<file path="config.mk">
export PLATFORM = ihp-sg13g2
export DESIGN_NAME = pc_fetch_ctrl
export DESIGN_NICKNAME = d
export VERILOG_FILES = /design/src/rtl/pc_fetch_ctrl.sv
export SDC_FILE = /design/constraint.sdc
export NUM_CORES = 1
export LEC_CHECK = 0
export BUFFER_PORTS_ARGS = -buffer_cell sg13g2_buf_2
export CORE_MARGIN = 22
export CORE_UTILIZATION = 45
export CTS_BUF_LIST = sg13g2_buf_4
export DETAILED_ROUTE_END_ITERATION = 16
export PLACE_DENSITY = 0.75
export SKIP_CTS_REPAIR_TIMING = 1
export SYNTH_ARGS = -nofsm -noshare
export SYNTH_HDL_FRONTEND = slang
export SYNTH_SLANG_ARGS = --single-unit
</file>
<file path="constraint.sdc">
create_clock -name clk -period 2.1 [get_ports clk]
set_input_delay 0.42 -clock clk [delete_from_list [all_inputs] [get_ports clk]]
set_output_delay 0.42 -clock clk [all_outputs]
set_load 0.1 [all_outputs]
</file>
<file path="src/rtl/pc_fetch_ctrl.sv">
// ----------------------------------------------------------------------------
// pc_fetch_ctrl
// Fetch-stage controller for the pipelined RISC-V core.
// Owns the fetch PC and the fetch/decode pipeline register, runs the
// req/ready handshake to instruction memory, and sequences the PC through
// reset, sequential fetch, hazard stalls, branch/jump redirects and traps.
//
// Timing notes:
//  - Every output is driven straight from a flop.
//  - o_imem_addr is always the current fetch PC with bits [1:0] forced low.
//    Because a redirect/trap that arrives while IMEM is busy is parked in
//    r_pend_pc (and the machine moves to DRAIN), the fetch PC, and therefore
//    the address, stays stable until IMEM accepts it.
//  - o_misalign_err is a single-cycle pulse, registered: it is visible in
//    the cycle after the misaligned redirect was presented.
// ----------------------------------------------------------------------------
module pc_fetch_ctrl #(
    parameter logic [31:0] RESET_VECTOR = 32'h0000_0000,
    parameter logic [31:0] TRAP_VECTOR  = 32'h0000_0100,
    parameter logic [31:0] NOP_INSTR    = 32'h0000_0013
) (
    input  logic        clk,
    input  logic        reset,
    input  logic        i_stall_f,
    input  logic        i_redirect_valid,
    input  logic [31:0] i_redirect_pc,
    input  logic        i_trap_valid,
    output logic        o_imem_req,
    output logic [31:0] o_imem_addr,
    input  logic        i_imem_ready,
    input  logic [31:0] i_imem_rdata,
    output logic [31:0] o_pc_f,
    output logic        o_instr_valid_d,
    output logic [31:0] o_instr_d,
    output logic [31:0] o_pc_d,
    output logic [31:0] o_pcplus4_d,
    output logic        o_misalign_err
);

    // ------------------------------------------------------------------------
    // State encoding
    // ------------------------------------------------------------------------
    typedef enum logic [1:0] {
        ST_BOOT  = 2'd0,  // one dead cycle after reset, no request
        ST_FETCH = 2'd1,  // normal fetching at r_pc_f
        ST_DRAIN = 2'd2   // waiting out an in-flight fetch before jumping
    } state_t;

    // ------------------------------------------------------------------------
    // Helpers
    // ------------------------------------------------------------------------

    // A redirect target is usable only when it is word aligned.
    function automatic logic is_misaligned(input logic [31:0] addr);
        return (addr[1:0] != 2'b00);
    endfunction

    // Select the control-flow target: trap beats redirect, and a misaligned
    // redirect is turned into a trap entry.
    function automatic logic [31:0] pick_target(
        input logic        trap,
        input logic [31:0] redir_pc
    );
        logic [31:0] tgt;
        if (trap) begin
            tgt = TRAP_VECTOR;
        end else if (is_misaligned(redir_pc)) begin
            tgt = TRAP_VECTOR;
        end else begin
            tgt = redir_pc;
        end
        return tgt;
    endfunction

    // ------------------------------------------------------------------------
    // Registers
    // ------------------------------------------------------------------------
    state_t      r_state;
    logic [31:0] r_pc_f;
    logic [31:0] r_pend_pc;
    logic        r_imem_req;
    logic        r_instr_valid_d;
    logic [31:0] r_instr_d;
    logic [31:0] r_pc_d;
    logic [31:0] r_pcplus4_d;
    logic        r_misalign_err;

    // ------------------------------------------------------------------------
    // Combinational decode of the control-flow inputs
    // ------------------------------------------------------------------------
    logic        w_event;          // trap or redirect requested this cycle
    logic        w_misalign_hit;   // winning event is a misaligned redirect
    logic [31:0] w_target;         // PC to jump to if w_event
    logic [31:0] w_pc_next_seq;    // sequential successor of the fetch PC

    // Classify this cycle's trap/redirect request and compute its target.
    always_comb begin
        w_event        = 1'b0;
        w_misalign_hit = 1'b0;
        w_target       = TRAP_VECTOR;
        w_pc_next_seq  = r_pc_f + 32'd4;
        if (i_trap_valid || i_redirect_valid) begin
            w_event  = 1'b1;
            w_target = pick_target(i_trap_valid, i_redirect_pc);
            if (!i_trap_valid && is_misaligned(i_redirect_pc)) begin
                w_misalign_hit = 1'b1;
            end else begin
                w_misalign_hit = 1'b0;
            end
        end else begin
            w_event        = 1'b0;
            w_misalign_hit = 1'b0;
        end
    end

    // ------------------------------------------------------------------------
    // Fetch sequencer: PC, pending target, IMEM request and decode register
    // ------------------------------------------------------------------------

    // Single FSM advancing the fetch PC and filling the decode register.
    always_ff @(posedge clk) begin
        if (reset) begin
            r_state         <= ST_BOOT;
            r_pc_f          <= RESET_VECTOR;
            r_pend_pc       <= 32'h0000_0000;
            r_imem_req      <= 1'b0;
            r_instr_valid_d <= 1'b0;
            r_instr_d       <= NOP_INSTR;
            r_pc_d          <= 32'h0000_0000;
            r_pcplus4_d     <= 32'h0000_0004;
            r_misalign_err  <= 1'b0;
        end else begin
            case (r_state)
                ST_BOOT: begin
                    // Control-flow and stall inputs are ignored while booting.
                    r_state        <= ST_FETCH;
                    r_imem_req     <= 1'b1;
                    r_misalign_err <= 1'b0;
                end

                ST_FETCH: begin
                    r_imem_req     <= 1'b1;
                    r_misalign_err <= w_misalign_hit;
                    if (w_event) begin
                        // Anything already fetched is on the wrong path.
                        r_instr_valid_d <= 1'b0;
                        r_instr_d       <= NOP_INSTR;
                        if (i_imem_ready) begin
                            r_pc_f <= w_target;
                        end else begin
                            // IMEM still owns the current address: finish
                            // that beat first, then jump.
                            r_pend_pc <= w_target;
                            r_state   <= ST_DRAIN;
                        end
                    end else if (i_stall_f) begin
                        // Hold PC and decode register; the same address is
                        // re-presented next cycle.
                        r_pc_f <= r_pc_f;
                    end else if (i_imem_ready) begin
                        r_instr_valid_d <= 1'b1;
                        r_instr_d       <= i_imem_rdata;
                        r_pc_d          <= r_pc_f;
                        r_pcplus4_d     <= w_pc_next_seq;
                        r_pc_f          <= w_pc_next_seq;
                    end else begin
                        // IMEM wait state: push a bubble into decode.
                        r_instr_valid_d <= 1'b0;
                        r_instr_d       <= NOP_INSTR;
                    end
                end

                ST_DRAIN: begin
                    r_imem_req      <= 1'b1;
                    r_misalign_err  <= w_misalign_hit;
                    r_instr_valid_d <= 1'b0;
                    r_instr_d       <= NOP_INSTR;
                    if (i_imem_ready) begin
                        // Returned data belongs to the abandoned path.
                        if (w_event) begin
                            r_pc_f <= w_target;
                        end else begin
                            r_pc_f <= r_pend_pc;
                        end
                        r_state <= ST_FETCH;
                    end else if (w_event) begin
                        // Latest request wins.
                        r_pend_pc <= w_target;
                    end else begin
                        r_pend_pc <= r_pend_pc;
                    end
                end

                default: begin
                    r_state         <= ST_BOOT;
                    r_imem_req      <= 1'b0;
                    r_instr_valid_d <= 1'b0;
                    r_instr_d       <= NOP_INSTR;
                    r_misalign_err  <= 1'b0;
                end
            endcase
        end
    end

    // ------------------------------------------------------------------------
    // Output mapping (all outputs come directly from flops)
    // ------------------------------------------------------------------------
    assign o_imem_req      = r_imem_req;
    assign o_imem_addr     = {r_pc_f[31:2], 2'b00};
    assign o_pc_f          = r_pc_f;
    assign o_instr_valid_d = r_instr_valid_d;
    assign o_instr_d       = r_instr_d;
    assign o_pc_d          = r_pc_d;
    assign o_pcplus4_d     = r_pcplus4_d;
    assign o_misalign_err  = r_misalign_err;

endmodule

</file>
# Yosys cells after proc, flatten, opt, wreduce, memory -nomap -nowiden
# Index checks and enable logic that the tools add are counted.
dict set report op_classes {
  n_addsub 1
  n_eq_ne 8
  mux 29
  n_bitwise 5
  n_reduce_logical 14
}
# operator n
set op_table {}
lappend op_table {{$mux W32} 15}
lappend op_table {{$pmux W32 S2} 3}
lappend op_table {{$add A32 B3 Y32 const B} 1}
lappend op_table {{$reduce_and A4 Y1} 3}
lappend op_table {{$ne A2 B2 Y1 const B} 5}
lappend op_table {{$mux W1} 6}
lappend op_table {{$mux W2} 3}
lappend op_table {{$pmux W2 S3} 1}
lappend op_table {{$reduce_or A3 Y1} 2}
lappend op_table {{$not A1 Y1} 5}
lappend op_table {{$reduce_bool A2 Y1} 2}
lappend op_table {{$ne A3 B3 Y1 const B} 1}
lappend op_table {{$reduce_and A3 Y1} 1}
lappend op_table {{$eq A2 B1 Y1 const B} 1}
lappend op_table {{$eq A2 B2 Y1 const B} 1}
lappend op_table {{$logic_not A2 Y1} 1}
lappend op_table {{$pmux W1 S2} 1}
lappend op_table {{$reduce_and A2 Y1} 1}
lappend op_table {{$reduce_or A2 Y1} 1}
lappend op_table {{$logic_and A1 B1 Y1} 1}
lappend op_table {{$logic_not A1 Y1} 1}
lappend op_table {{$logic_or A1 B1 Y1} 1}
dict set report totals {
  regBits 165
  input_bits 70
  out_inout_bits 163
}

# Depth between registers and ports, before layout
# Gate-level depths: netlist of run 1.
dict set report logic_depth {
  ltp_word 7
  mapped_depth 9
  ltp_nobuf 5
}

# Worst setup path after synthesis of run 1
# OpenSTA, ideal clock, no wires.
dict set report synth_timing {
  path_type {reg-to-reg}
  start {register r_pc_f[11], in the netlist o_pc_f[11]}
  end {register r_pc_f[25], in the netlist o_pc_f[25]}
  t_arrival_ns 1.603
  t_required_ns 1.974
  setup_slack_ns 0.371
  path_stages_with_launch 9
  n_path_buf 3
  period_less_slack_ns 1.729
  cell_sequence {dfrbpq_1 buf_4 nand4_1 buf_4 nor4_2 buf_4 nand4_1 mux2_1 a21oi_1}
}
dict set report synth_between {
  elab_chain_len 5
}
# element line_no
set synth_rtl {}
lappend synth_rtl {{from (decl)} 79} ;# logic [31:0] r_pc_f;
lappend synth_rtl {{from (signal assigned)} 149} ;# r_pc_f <= w_target;
lappend synth_rtl {{from (signal assigned)} 159} ;# r_pc_f <= r_pc_f;
lappend synth_rtl {{from (signal assigned)} 165} ;# r_pc_f <= w_pc_next_seq;
lappend synth_rtl {{$add A32 B3 Y32} 101} ;# w_pc_next_seq = r_pc_f + 32'd4;
lappend synth_rtl {{$mux W32} 160} ;# end else if (i_imem_ready) begin
lappend synth_rtl {{$mux W32} 156} ;# end else if (i_stall_f) begin
lappend synth_rtl {{$mux W32} 144} ;# if (w_event) begin
lappend synth_rtl {{$pmux W32 S2} 133} ;# case (r_state)
# No other way between the ends. The select of a mux whose other input is x is not followed.
# A chain may end at the register's enable or synchronous reset.

# Worst setup path in the final report of run 1
dict set report layout_timing {
  start {register r_pc_f[11], in the netlist o_pc_f[11]}
  end {register r_pc_f[27], in the netlist o_pc_f[27]}
}
# Same word-level chain as after synthesis.

==> impl_metrics.toml, run 1 <==
[yosys]
synth_top_cell_area_share_pct = 52.2
synth-xor-area-share_pct = 2.56
ys_top_cells_by_area = "dfrbpq_1, a21oi_1, nand2_1"
synth_comb_area_leader = "simple AND/OR/NAND/NOR gates"
synth_area_um2 = 15300
synth.most_common_cell = "dfrbpq_1"
synth_compound_area_share_pct = 16.8
synthMuxAreaShare_pct = 0.948
synthSimpleGateAreaFrac_pct = 19.2
synth-seq-area-share_pct = 52.2
synth_seq_cells = 163
ys.flop_type = "dfrbpq_1"
synth.top_cells.by_count = "dfrbpq_1, nand2_1, a21oi_1"
ys_warn_count = 1
synth_area_leader_cell = "dfrbpq_1"
synthCells = 956
synth.distinct_cells = 32
syn_avg_cell_area_um2 = 16.0

[route]
drc = 0
wl_per_cell_um = 27.5
routed_wl_mm = 38.2
ant_nets = 0
vias_per_cell = 5.66
drtIter0Drc = 363
drt_pass1_iterations = 4
via_count = 7863

[timing]
worst_slack_ps = 274
worstMarginPinSlew_ps = 482
rsz0062_at_grt = "no"
max-slew-margin-rel_pct = 80.8
fin_worst_skew_ps = 10.2
setup_viol = 0
period_needed_ps = 1830
finalMaxSlewViolations = 0
setup_tns_ps = 0
drv_fanout = 1
final_hold_viol_count = 0
max_freq_mhz = 548
fin_crit_sh_pct = 87.0

[placement]
pre_cts_slack_ps = 312
io_buffer_count = 230
routabilityCongestion = 0.589
dpl.hpwl_mm = 30.5

[setup_path]
r2r_cells = 6
cp-end-kind = "register"
endpoint = "o_pc_f[27]"
timing.rr.end = "o_pc_f[27]"
crit_required_ps = 2370
criticalPathCategory = "register to register"
arrival_ps = 2100
r2r_start = "o_pc_f[11]"
cp-startpoint = "o_pc_f[11]"
worstPathMaxFanout = 8
reg2reg_slack_ps = 270
cp-start-kind = "register"

[final_layout]
final_nets = 1457
diodes = 0
drive_gt1_share_pct = 21.2
regArea_um2 = 7990
area_growth_pct = 24.7
fillCellCount = 1893
multi_input_area_um2 = 6050

[clock_tree]
htree_levels = 5
cts_tree = "built"
cts_sinks = 163
cts_made_buffers = 49
cts_root_buffer = "buf_4"
insertion_delay_ps = 400
path_clk_slew_ps = 40
cts_buffer_depth = 3

[die]
initial_core_util_pct = 45.8
die_x_um = 228
rows = 48
die_height_um = 228
core_area_um2 = 33400
io_pins = 233
fp.dieArea_um2 = 52200
tap_cells = 0

[pwr]
finalPower_mw = 6.44
peakVddDrop_mv = 7.60
p_leak_nw = 973
power_density_nw_per_um2 = 337

[hold_path]
hp-class = "input pin to register"

[grt]
overflow = 0
grt_use_total_pct = 9.62
grt_first_pass_wirelength_mm = 57.1
antenna_found_initial = 0
grt_max_degree = 17
grt_pass1_vias = 8003

[outcome]
violations = "fanout limit"
status = "finished with violations"

[flow_run]
max-cap-violations = 0
-- per-stage QoR --
| step | hold WS, ps | instance area, um2 | std cells | utilization, % |
|---|---|---|---|---|
| 2_1_floorplan | 255 | 16500 | 1119 | - |
| 3_3_place_gp | 264 | 18400 | 1336 | 54.9 |
| 3_5_place_dp | 268 | 18400 | 1336 | 54.9 |
| 4_1_cts | 192 | 19100 | 1388 | 57.1 |
| 5_1_grt | 169 | 19100 | 1388 | 57.1 |
| 6_report | 208 | 19100 | 1388 | 57.1 |
-- cells in the final DEF, fill, tap and decap left out, drive strengths merged --
| cell | instances |
|---|---|
| nand3b | 4 |
| a21o | 23 |
| nand2 | 115 |
| xnor2 | 20 |
| inv | 21 |
| a22oi | 55 |
| nor2 | 75 |
| mux2 | 8 |
| or4 | 3 |
| xor2 | 7 |
| nor2b | 3 |
| nor3 | 30 |
| a21oi | 112 |
| and3 | 6 |
| nand2b | 20 |
| dfrbpq | 163 |
| or3 | 2 |
| tiehi | 163 |
| buf | 406 |
| and4 | 4 |
| nand3 | 28 |
| a221oi | 13 |
| or2 | 7 |
| nor4 | 8 |
| nand4 | 19 |
| and2 | 18 |
| tielo | 2 |
| o21ai | 53 |
-- power breakdown --
group / total [mW] / switching, mW / internal (mW)
combinational: 0.527 / 0.393 / 0.134
sequential: 4.27 / 0.0263 / 4.24
clock: 1.65 / 0.792 / 0.857
-- how the worst min path moves through the flow --
stage               slack (ps)       endpoint  cells past startpoint              start
floorplan                  250   r_pend_pc[0]                      1       r_pend_pc[0]
global placement           260   r_pend_pc[0]                      1       r_pend_pc[0]
global route               170   o_instr_d[3]                      3    i_imem_rdata[3]
detailed placement         270   r_pend_pc[0]                      1       r_pend_pc[0]
CTS                        190  r_pend_pc[26]                      3  i_redirect_pc[26]
finish                     210  r_pend_pc[31]                      3  i_redirect_pc[31]
-- metal layers --
| layer | track usage (%) | up-vias | wire length (um) |
|---|---|---|---|
| Metal1 | - | 4082 | - |
| Metal2 | 22.9 | 3619 | 19200 |
| Metal3 | 16.3 | 162 | 18100 |
| Metal4 | 0 | 0 | 984 |
| Metal5 | 0 | - | 0 |
-- flip-flops by register name, summed over array words and instances, names as in the netlist --
register,cells
o_imem_req,1
r_state,2
r_pend_pc,32
o_pc_d,32
o_misalign_err,1
o_pcplus4_d,30
o_instr_d,32
o_pc_f,32
o_instr_valid_d,1
-- final cells by class --
type	instances	area share, %
Sequential cell	163	41.8
Multi-Input combinational cell	633	31.7
Timing Repair Buffer	357	15.9
Tie cell	165	6.27
Clock buffer	49	3.72
Inverter	18	0.513
Clock inverter	3	0.0855
-- cell families after synthesis --
kind of cell	count (synthesis)
AOI/OAI and AO/OA	256
xor gates and xnor gates	27
buffers and inverters	158
DFF	163
muxes	8
other	2
and+or+nand+nor	342
-- worst max-delay path, cell delays in order, from the launching register on --
cell	delay (ps)
dfrbpq_1	270
nand4_1	380
nor4_2	480
buf_1	190
nand3_1	150
mux2_1	160
a21oi_1	60
Power figures use the tool's default switching activity.
==> inputs of run 2 (changes only) <==
--- a/config.mk
+++ b/config.mk
@@ -6,11 +6,13 @@
 export NUM_CORES = 1
 export LEC_CHECK = 0
 export BUFFER_PORTS_ARGS = -buffer_cell sg13g2_buf_2
+export CELL_PAD_IN_SITES_DETAIL_PLACEMENT = 1
+export CELL_PAD_IN_SITES_GLOBAL_PLACEMENT = 1
 export CORE_MARGIN = 22
-export CORE_UTILIZATION = 45
+export CORE_UTILIZATION = 34
 export CTS_BUF_LIST = sg13g2_buf_4
 export DETAILED_ROUTE_END_ITERATION = 16
-export PLACE_DENSITY = 0.75
+export PLACE_DENSITY = 0.73
 export SKIP_CTS_REPAIR_TIMING = 1
 export SYNTH_ARGS = -nofsm -noshare
 export SYNTH_HDL_FRONTEND = slang
==> constraint.sdc (replaced) <==
create_clock -name clk -period 2.2 [get_ports clk]
set_input_delay 0.44 -clock clk [delete_from_list [all_inputs] [get_ports clk]]
set_output_delay 0.44 -clock clk [all_outputs]
set_load 0.1 [all_outputs]
==> run 2 against run 1 <==
Compared with the run above: the run still ends with fanout limit unresolved; die area is 26% higher; largest cell class unchanged; power shrank 3.9%; via count up 0.38%; final cell count grew 0.79%; global-route usage shrank 0.97 points; core utilization shrank 13 points; final area grew 1.2%; flip-flop and latch count unchanged; first-iteration DRC count fell by 8.8%.
==> impl_metrics.toml, run 2 (synthesized netlist as in run 1, its figures left out) <==
[setup_path]
cp-startpoint = "o_pc_f[11]"
cp-start-kind = "register"
crit_required_ps = 2450
worstPathMaxFanout = 8
criticalPathCategory = "register to register"
r2r_start = "o_pc_f[11]"
arrival_ps = 2010
cp-end-kind = "register"

[final_layout]
diodes = 0
area_growth_pct = 26.2
layout_common_cells = "buf_2, dfrbpq_1, tiehi"
final_core_util_pct = 43.9
final_common_cell = "buf_2"
final_nets = 1468
final_area_um2 = 19300
drive_gt1_share_pct = 21.9

[hold_path]
hp-class = "input pin to register"
min_from = "i_redirect_pc[9]"

[clock_tree]
cts_made_buffers = 49
cts_root_buffer = "buf_4"
cts_tree = "built"
path_clk_slew_ps = 50
htree_levels = 5
insertion_delay_ps = 400
cts_buffer_depth = 3
cts_sinks = 163

[route]
ant_nets = 0
drc = 0
via_count = 7893
vias_per_cell = 5.64
drtIter0Drc = 331
drt_pass1_iterations = 4
wl_per_cell_um = 31.0
routed_wl_mm = 43.3

[timing]
drv_fanout = 1
max_freq_mhz = 570
fin_hold_ws_ps = 236
finalMaxSlewViolations = 0
worstMarginPinSlew_ps = 455
rsz0062_at_grt = "no"
setup_viol = 0
period_needed_ps = 1760
fin_worst_skew_ps = 16.0
fin_crit_sh_pct = 79.8
setup_tns_ps = 0
final_hold_viol_count = 0
max-slew-margin-rel_pct = 81.9

[die]
tap_cells = 0
core_area_um2 = 44000
die_x_um = 256
initial_core_util_pct = 34.8
io_pins = 233
die_height_um = 256
rows = 55
fp.dieArea_um2 = 65600

[placement]
io_buffer_count = 230
routabilityCongestion = 0.574
dpl.hpwl_mm = 34.9
placed_area_um2 = 18600

[pwr]
p_leak_nw = 1490
peakVddDrop_mv = 6.08
finalPower_mw = 6.19
power_density_nw_per_um2 = 321

[grt]
overflow = 0
grt_use_total_pct = 8.65
grt_max_degree = 17
antenna_found_initial = 0
grt_first_pass_wirelength_mm = 64.4
grt_pass1_vias = 8520

[outcome]
violations = "fanout limit"
status = "finished with violations"

[flow_run]
max-cap-violations = 0
## run 2: final cells by class
| type | instances | area (um2) |
|---|---|---|
| Clock inverter | 3 | 16.3 |
| Tie cell | 165 | 1200 |
| Sequential cell | 163 | 7990 |
| Timing Repair Buffer | 368 | 3260 |
| Multi-Input combinational cell | 633 | 6050 |
| Inverter | 18 | 98.0 |
| Clock buffer | 49 | 711 |
| Fill cell | 3183 | 24700 |
## run 2: where the power goes
part | internal (mW) | total [mW] | switching [mW]
Clock | 0.819 | 1.60 | 0.776
Combinational | 0.139 | 0.529 | 0.390
Sequential | 4.04 | 4.07 | 0.0232
## run 2: path summary, 6_finish.rpt
path / end / slack (ps) / cells past startpoint
setup / recovery: o_pc_f[27] / 440 / 7
hold / removal: r_pend_pc[9] / 240 / 3
setup reg to reg: o_pc_f[27] / 440 / 7
hold reg to reg: r_pend_pc[0] / 280 / 1
## run 2: per-stage QoR
step | instances | worst slack (ps)
5_1_grt | 1399 | 277
2_1_floorplan | 1119 | 471
6_report | 1399 | 445
4_1_cts | 1399 | 445
3_5_place_dp | 1347 | 304
3_3_place_gp | 1345 | 374
## run 2: metal layers
layer,vias to the layer above,GRT usage [%],wire length [um]
Metal4,7,0.200,1020
Metal1,4114,-,-
Metal3,137,14.1,19800
Metal5,-,0,64
Metal2,3635,21.0,22500
## run 2: worst max-delay path, cell delays in order, from the launching register on
cell and delay [ps]:
dfrbpq_1 280, nand4_1 240, buf_4 160, nor4_2 310
buf_1 210, nand3_1 180, mux2_1 170, a21oi_1 70
==> inputs of run 3 (changes only) <==
--- a/config.mk
+++ b/config.mk
@@ -5,6 +5,7 @@
 export SDC_FILE = /design/constraint.sdc
 export NUM_CORES = 1
 export LEC_CHECK = 0
+export ABC_AREA = 1
 export BUFFER_PORTS_ARGS = -buffer_cell sg13g2_buf_2
 export CELL_PAD_IN_SITES_DETAIL_PLACEMENT = 1
 export CELL_PAD_IN_SITES_GLOBAL_PLACEMENT = 1
@@ -12,7 +13,7 @@
 export CORE_UTILIZATION = 34
 export CTS_BUF_LIST = sg13g2_buf_4
 export DETAILED_ROUTE_END_ITERATION = 16
-export PLACE_DENSITY = 0.73
+export PLACE_DENSITY = 0.77
 export SKIP_CTS_REPAIR_TIMING = 1
 export SYNTH_ARGS = -nofsm -noshare
 export SYNTH_HDL_FRONTEND = slang
==> constraint.sdc (replaced) <==
create_clock -name clk -period 1.4 [get_ports clk]
set_input_delay 0.28 -clock clk [delete_from_list [all_inputs] [get_ports clk]]
set_output_delay 0.28 -clock clk [all_outputs]
set_load 0.1 [all_outputs]
==> run 3 against run 2 <==
Compared with the run above: the flow finishes with violations (fanout limit, setup timing); flip-flop and latch count unchanged; hold slack lost 180 ps; combinational power grew to 2.9 times the previous value; critical endpoint is now o_pc_f[28]; count of clock-buffer cells in the layout stayed put; wire length is 7.6% lower; non-clock buffer count is 47 higher; sequential share of layout area fell by 0.69 points.
==> impl_metrics.toml, run 3 <==
[final_layout]
final_nets = 1498
drive_gt1_share_pct = 29.3
area_growth_pct = 39.3
diodes = 0
final_common_cell = "buf_2"
layout_common_cells = "buf_2, tiehi, dfrbpq_1"
instances_no_fill = 1431

[die]
die_x_um = 248
core_area_um2 = 40800
fp.dieArea_um2 = 61400
initial_core_util_pct = 34.6
io_pins = 233
tap_cells = 0
rows = 53
die_height_um = 248

[yosys]
synth.distinct_cells = 27
synth.top_cells.by_count = "dfrbpq_1, o21ai_1, a21oi_1"
synth_seq_cells = 163
synth_top_cell_area_share_pct = 56.6
ys.flop_type = "dfrbpq_1"
ys_top_cells_by_area = "dfrbpq_1, o21ai_1, a21oi_1"
syn_avg_cell_area_um2 = 15.8
ys_warn_count = 1
synth-seq-area-share_pct = 56.6
synth.most_common_cell = "dfrbpq_1"
synth_area_um2 = 14100
synthCells = 894
synth_area_leader_cell = "dfrbpq_1"

[placement]
pre_cts_slack_ps = -209
routabilityCongestion = 0.589
placed_cells = 1369
io_buffer_count = 230
dpl.hpwl_mm = 32.9

[grt]
antenna_found_initial = 0
grt_max_degree = 17
grt_pass1_vias = 8116
grt_first_pass_wirelength_mm = 58.7
grt_use_total_pct = 8.43
overflow = 0

[timing]
drv_fanout = 1
max-slew-margin-rel_pct = 88.4
worstMarginPinSlew_ps = 290
worst_slack_ps = -279
finalMaxSlewViolations = 0
rsz0062_at_grt = "yes"
setup_viol = 35
max_freq_mhz = 596
final_hold_viol_count = 0
fin_crit_sh_pct = 120
setup_tns_ps = -5330
fin_worst_skew_ps = 16.1
period_needed_ps = 1680

[setup_path]
cp-start-kind = "register"
cp-end-kind = "register"
cpPeakStageDelay_ps = 200
crit_chain = "nand2_2 > nor3_2 > nand4_1 > nor3_2 > nand3_1 > nor3_2 > buf_8 > nand3_1 > buf_1 > nor2_2 > nand2_2 > nand3_1 > a21oi_2"
cp_num_buf_inv = 2
worstPathMaxFanout = 7
arrival_ps = 1950
r2r_cells = 13
crit_required_ps = 1670
path_delay_family = "simple AND/OR/NAND/NOR gates"
cp_slowest_cell = "dfrbpq_2"
criticalPathCategory = "register to register"
cp_num_cells = 13
reg2reg_slack_ps = -280

[clock_tree]
insertion_delay_ps = 400
cts_tree = "built"
htree_levels = 5
cts_root_buffer = "buf_4"
cts_sinks = 163
cts_made_buffers = 49
cts_buffer_depth = 3
path_clk_slew_ps = 40

[pwr]
p_leak_nw = 1280
power_density_nw_per_um2 = 535
finalPower_mw = 10.5
peakVddDrop_mv = 7.42

[route]
wl_per_cell_um = 28.0
metal3_length_mm = 17.9
drc = 0
via_count = 7496
routed_wl_mm = 40.0
drtIter0Drc = 317
wl_metal4_um = 776
ant_nets = 0
wl_metal2_mm = 21.3
drt_pass1_iterations = 4
vias_per_cell = 5.24

[hold_path]
whs_path_depth = 2
hp-class = "input pin to register"

[outcome]
status = "finished with violations"
violations = "fanout limit, setup timing"

[flow_run]
max-cap-violations = 0
## run 3: routing by layer
layer	up-vias	track usage, %	part of all wire, %
Metal1	4002	-	-
Metal2	3387	20.8	53
Metal3	105	13.6	45
Metal4	2	0.136	1.9
Metal5	-	0	0.017
## run 3: layout make-up
class                      instances  area [um2]
inverter                          99         559
clock inverter                     5        27.2
tie                              165        1200
clock buffer                      49         711
sequential                       163        7990
fill                            2926       21100
timing repair buffer             415        4130
multi-input combinational        535        5050
## run 3: final timing paths
kind | from | endpoint
worst max register to register | o_pc_f[3] | o_pc_f[28]
worst min register to register | o_pc_d[3] | o_pc_d[3]
worst min-delay path | reset | o_instr_d[7]
worst max-delay path | o_pc_f[3] | o_pc_f[28]
## run 3: per-stage QoR
stage                     utilization, %  hold WS [ps]  area, um2
after floorplan                        -           265      15300
after global routing                48.2          15.0      19700
after CTS                           47.4          35.7      19300
final                               48.2          55.1      19700
after global placement              45.6           276      18600
after detailed placement            45.6           281      18600
## run 3: where the power goes
| group | switching [mW] | internal [mW] | total (mW) |
|---|---|---|---|
| clock network | 1.16 | 1.29 | 2.45 |
| registers | 0.0633 | 6.48 | 6.54 |
| logic | 1.11 | 0.405 | 1.52 |
## run 3: worst register-to-register path: cells and delay by family (launching register included)
family / cells / stage delay (ps)
AOI/OAI and AO/OA: 1 / 60
buffers and inverters: 2 / 220
DFF: 1 / 200
and+or+nand+nor: 10 / 1070
## run 3: cell families (layout without fill, tap and decap cells)
family	count (synthesis)	in the layout	synth area share, %
buffers and inverters	194	568	8.87
other	2	165	0.103
XOR/XNOR	15	15	1.54
AND/OR/NAND/NOR	224	224	12.6
flip-flops	163	163	56.6
AO/OA/AOI/OAI	296	296	20.3
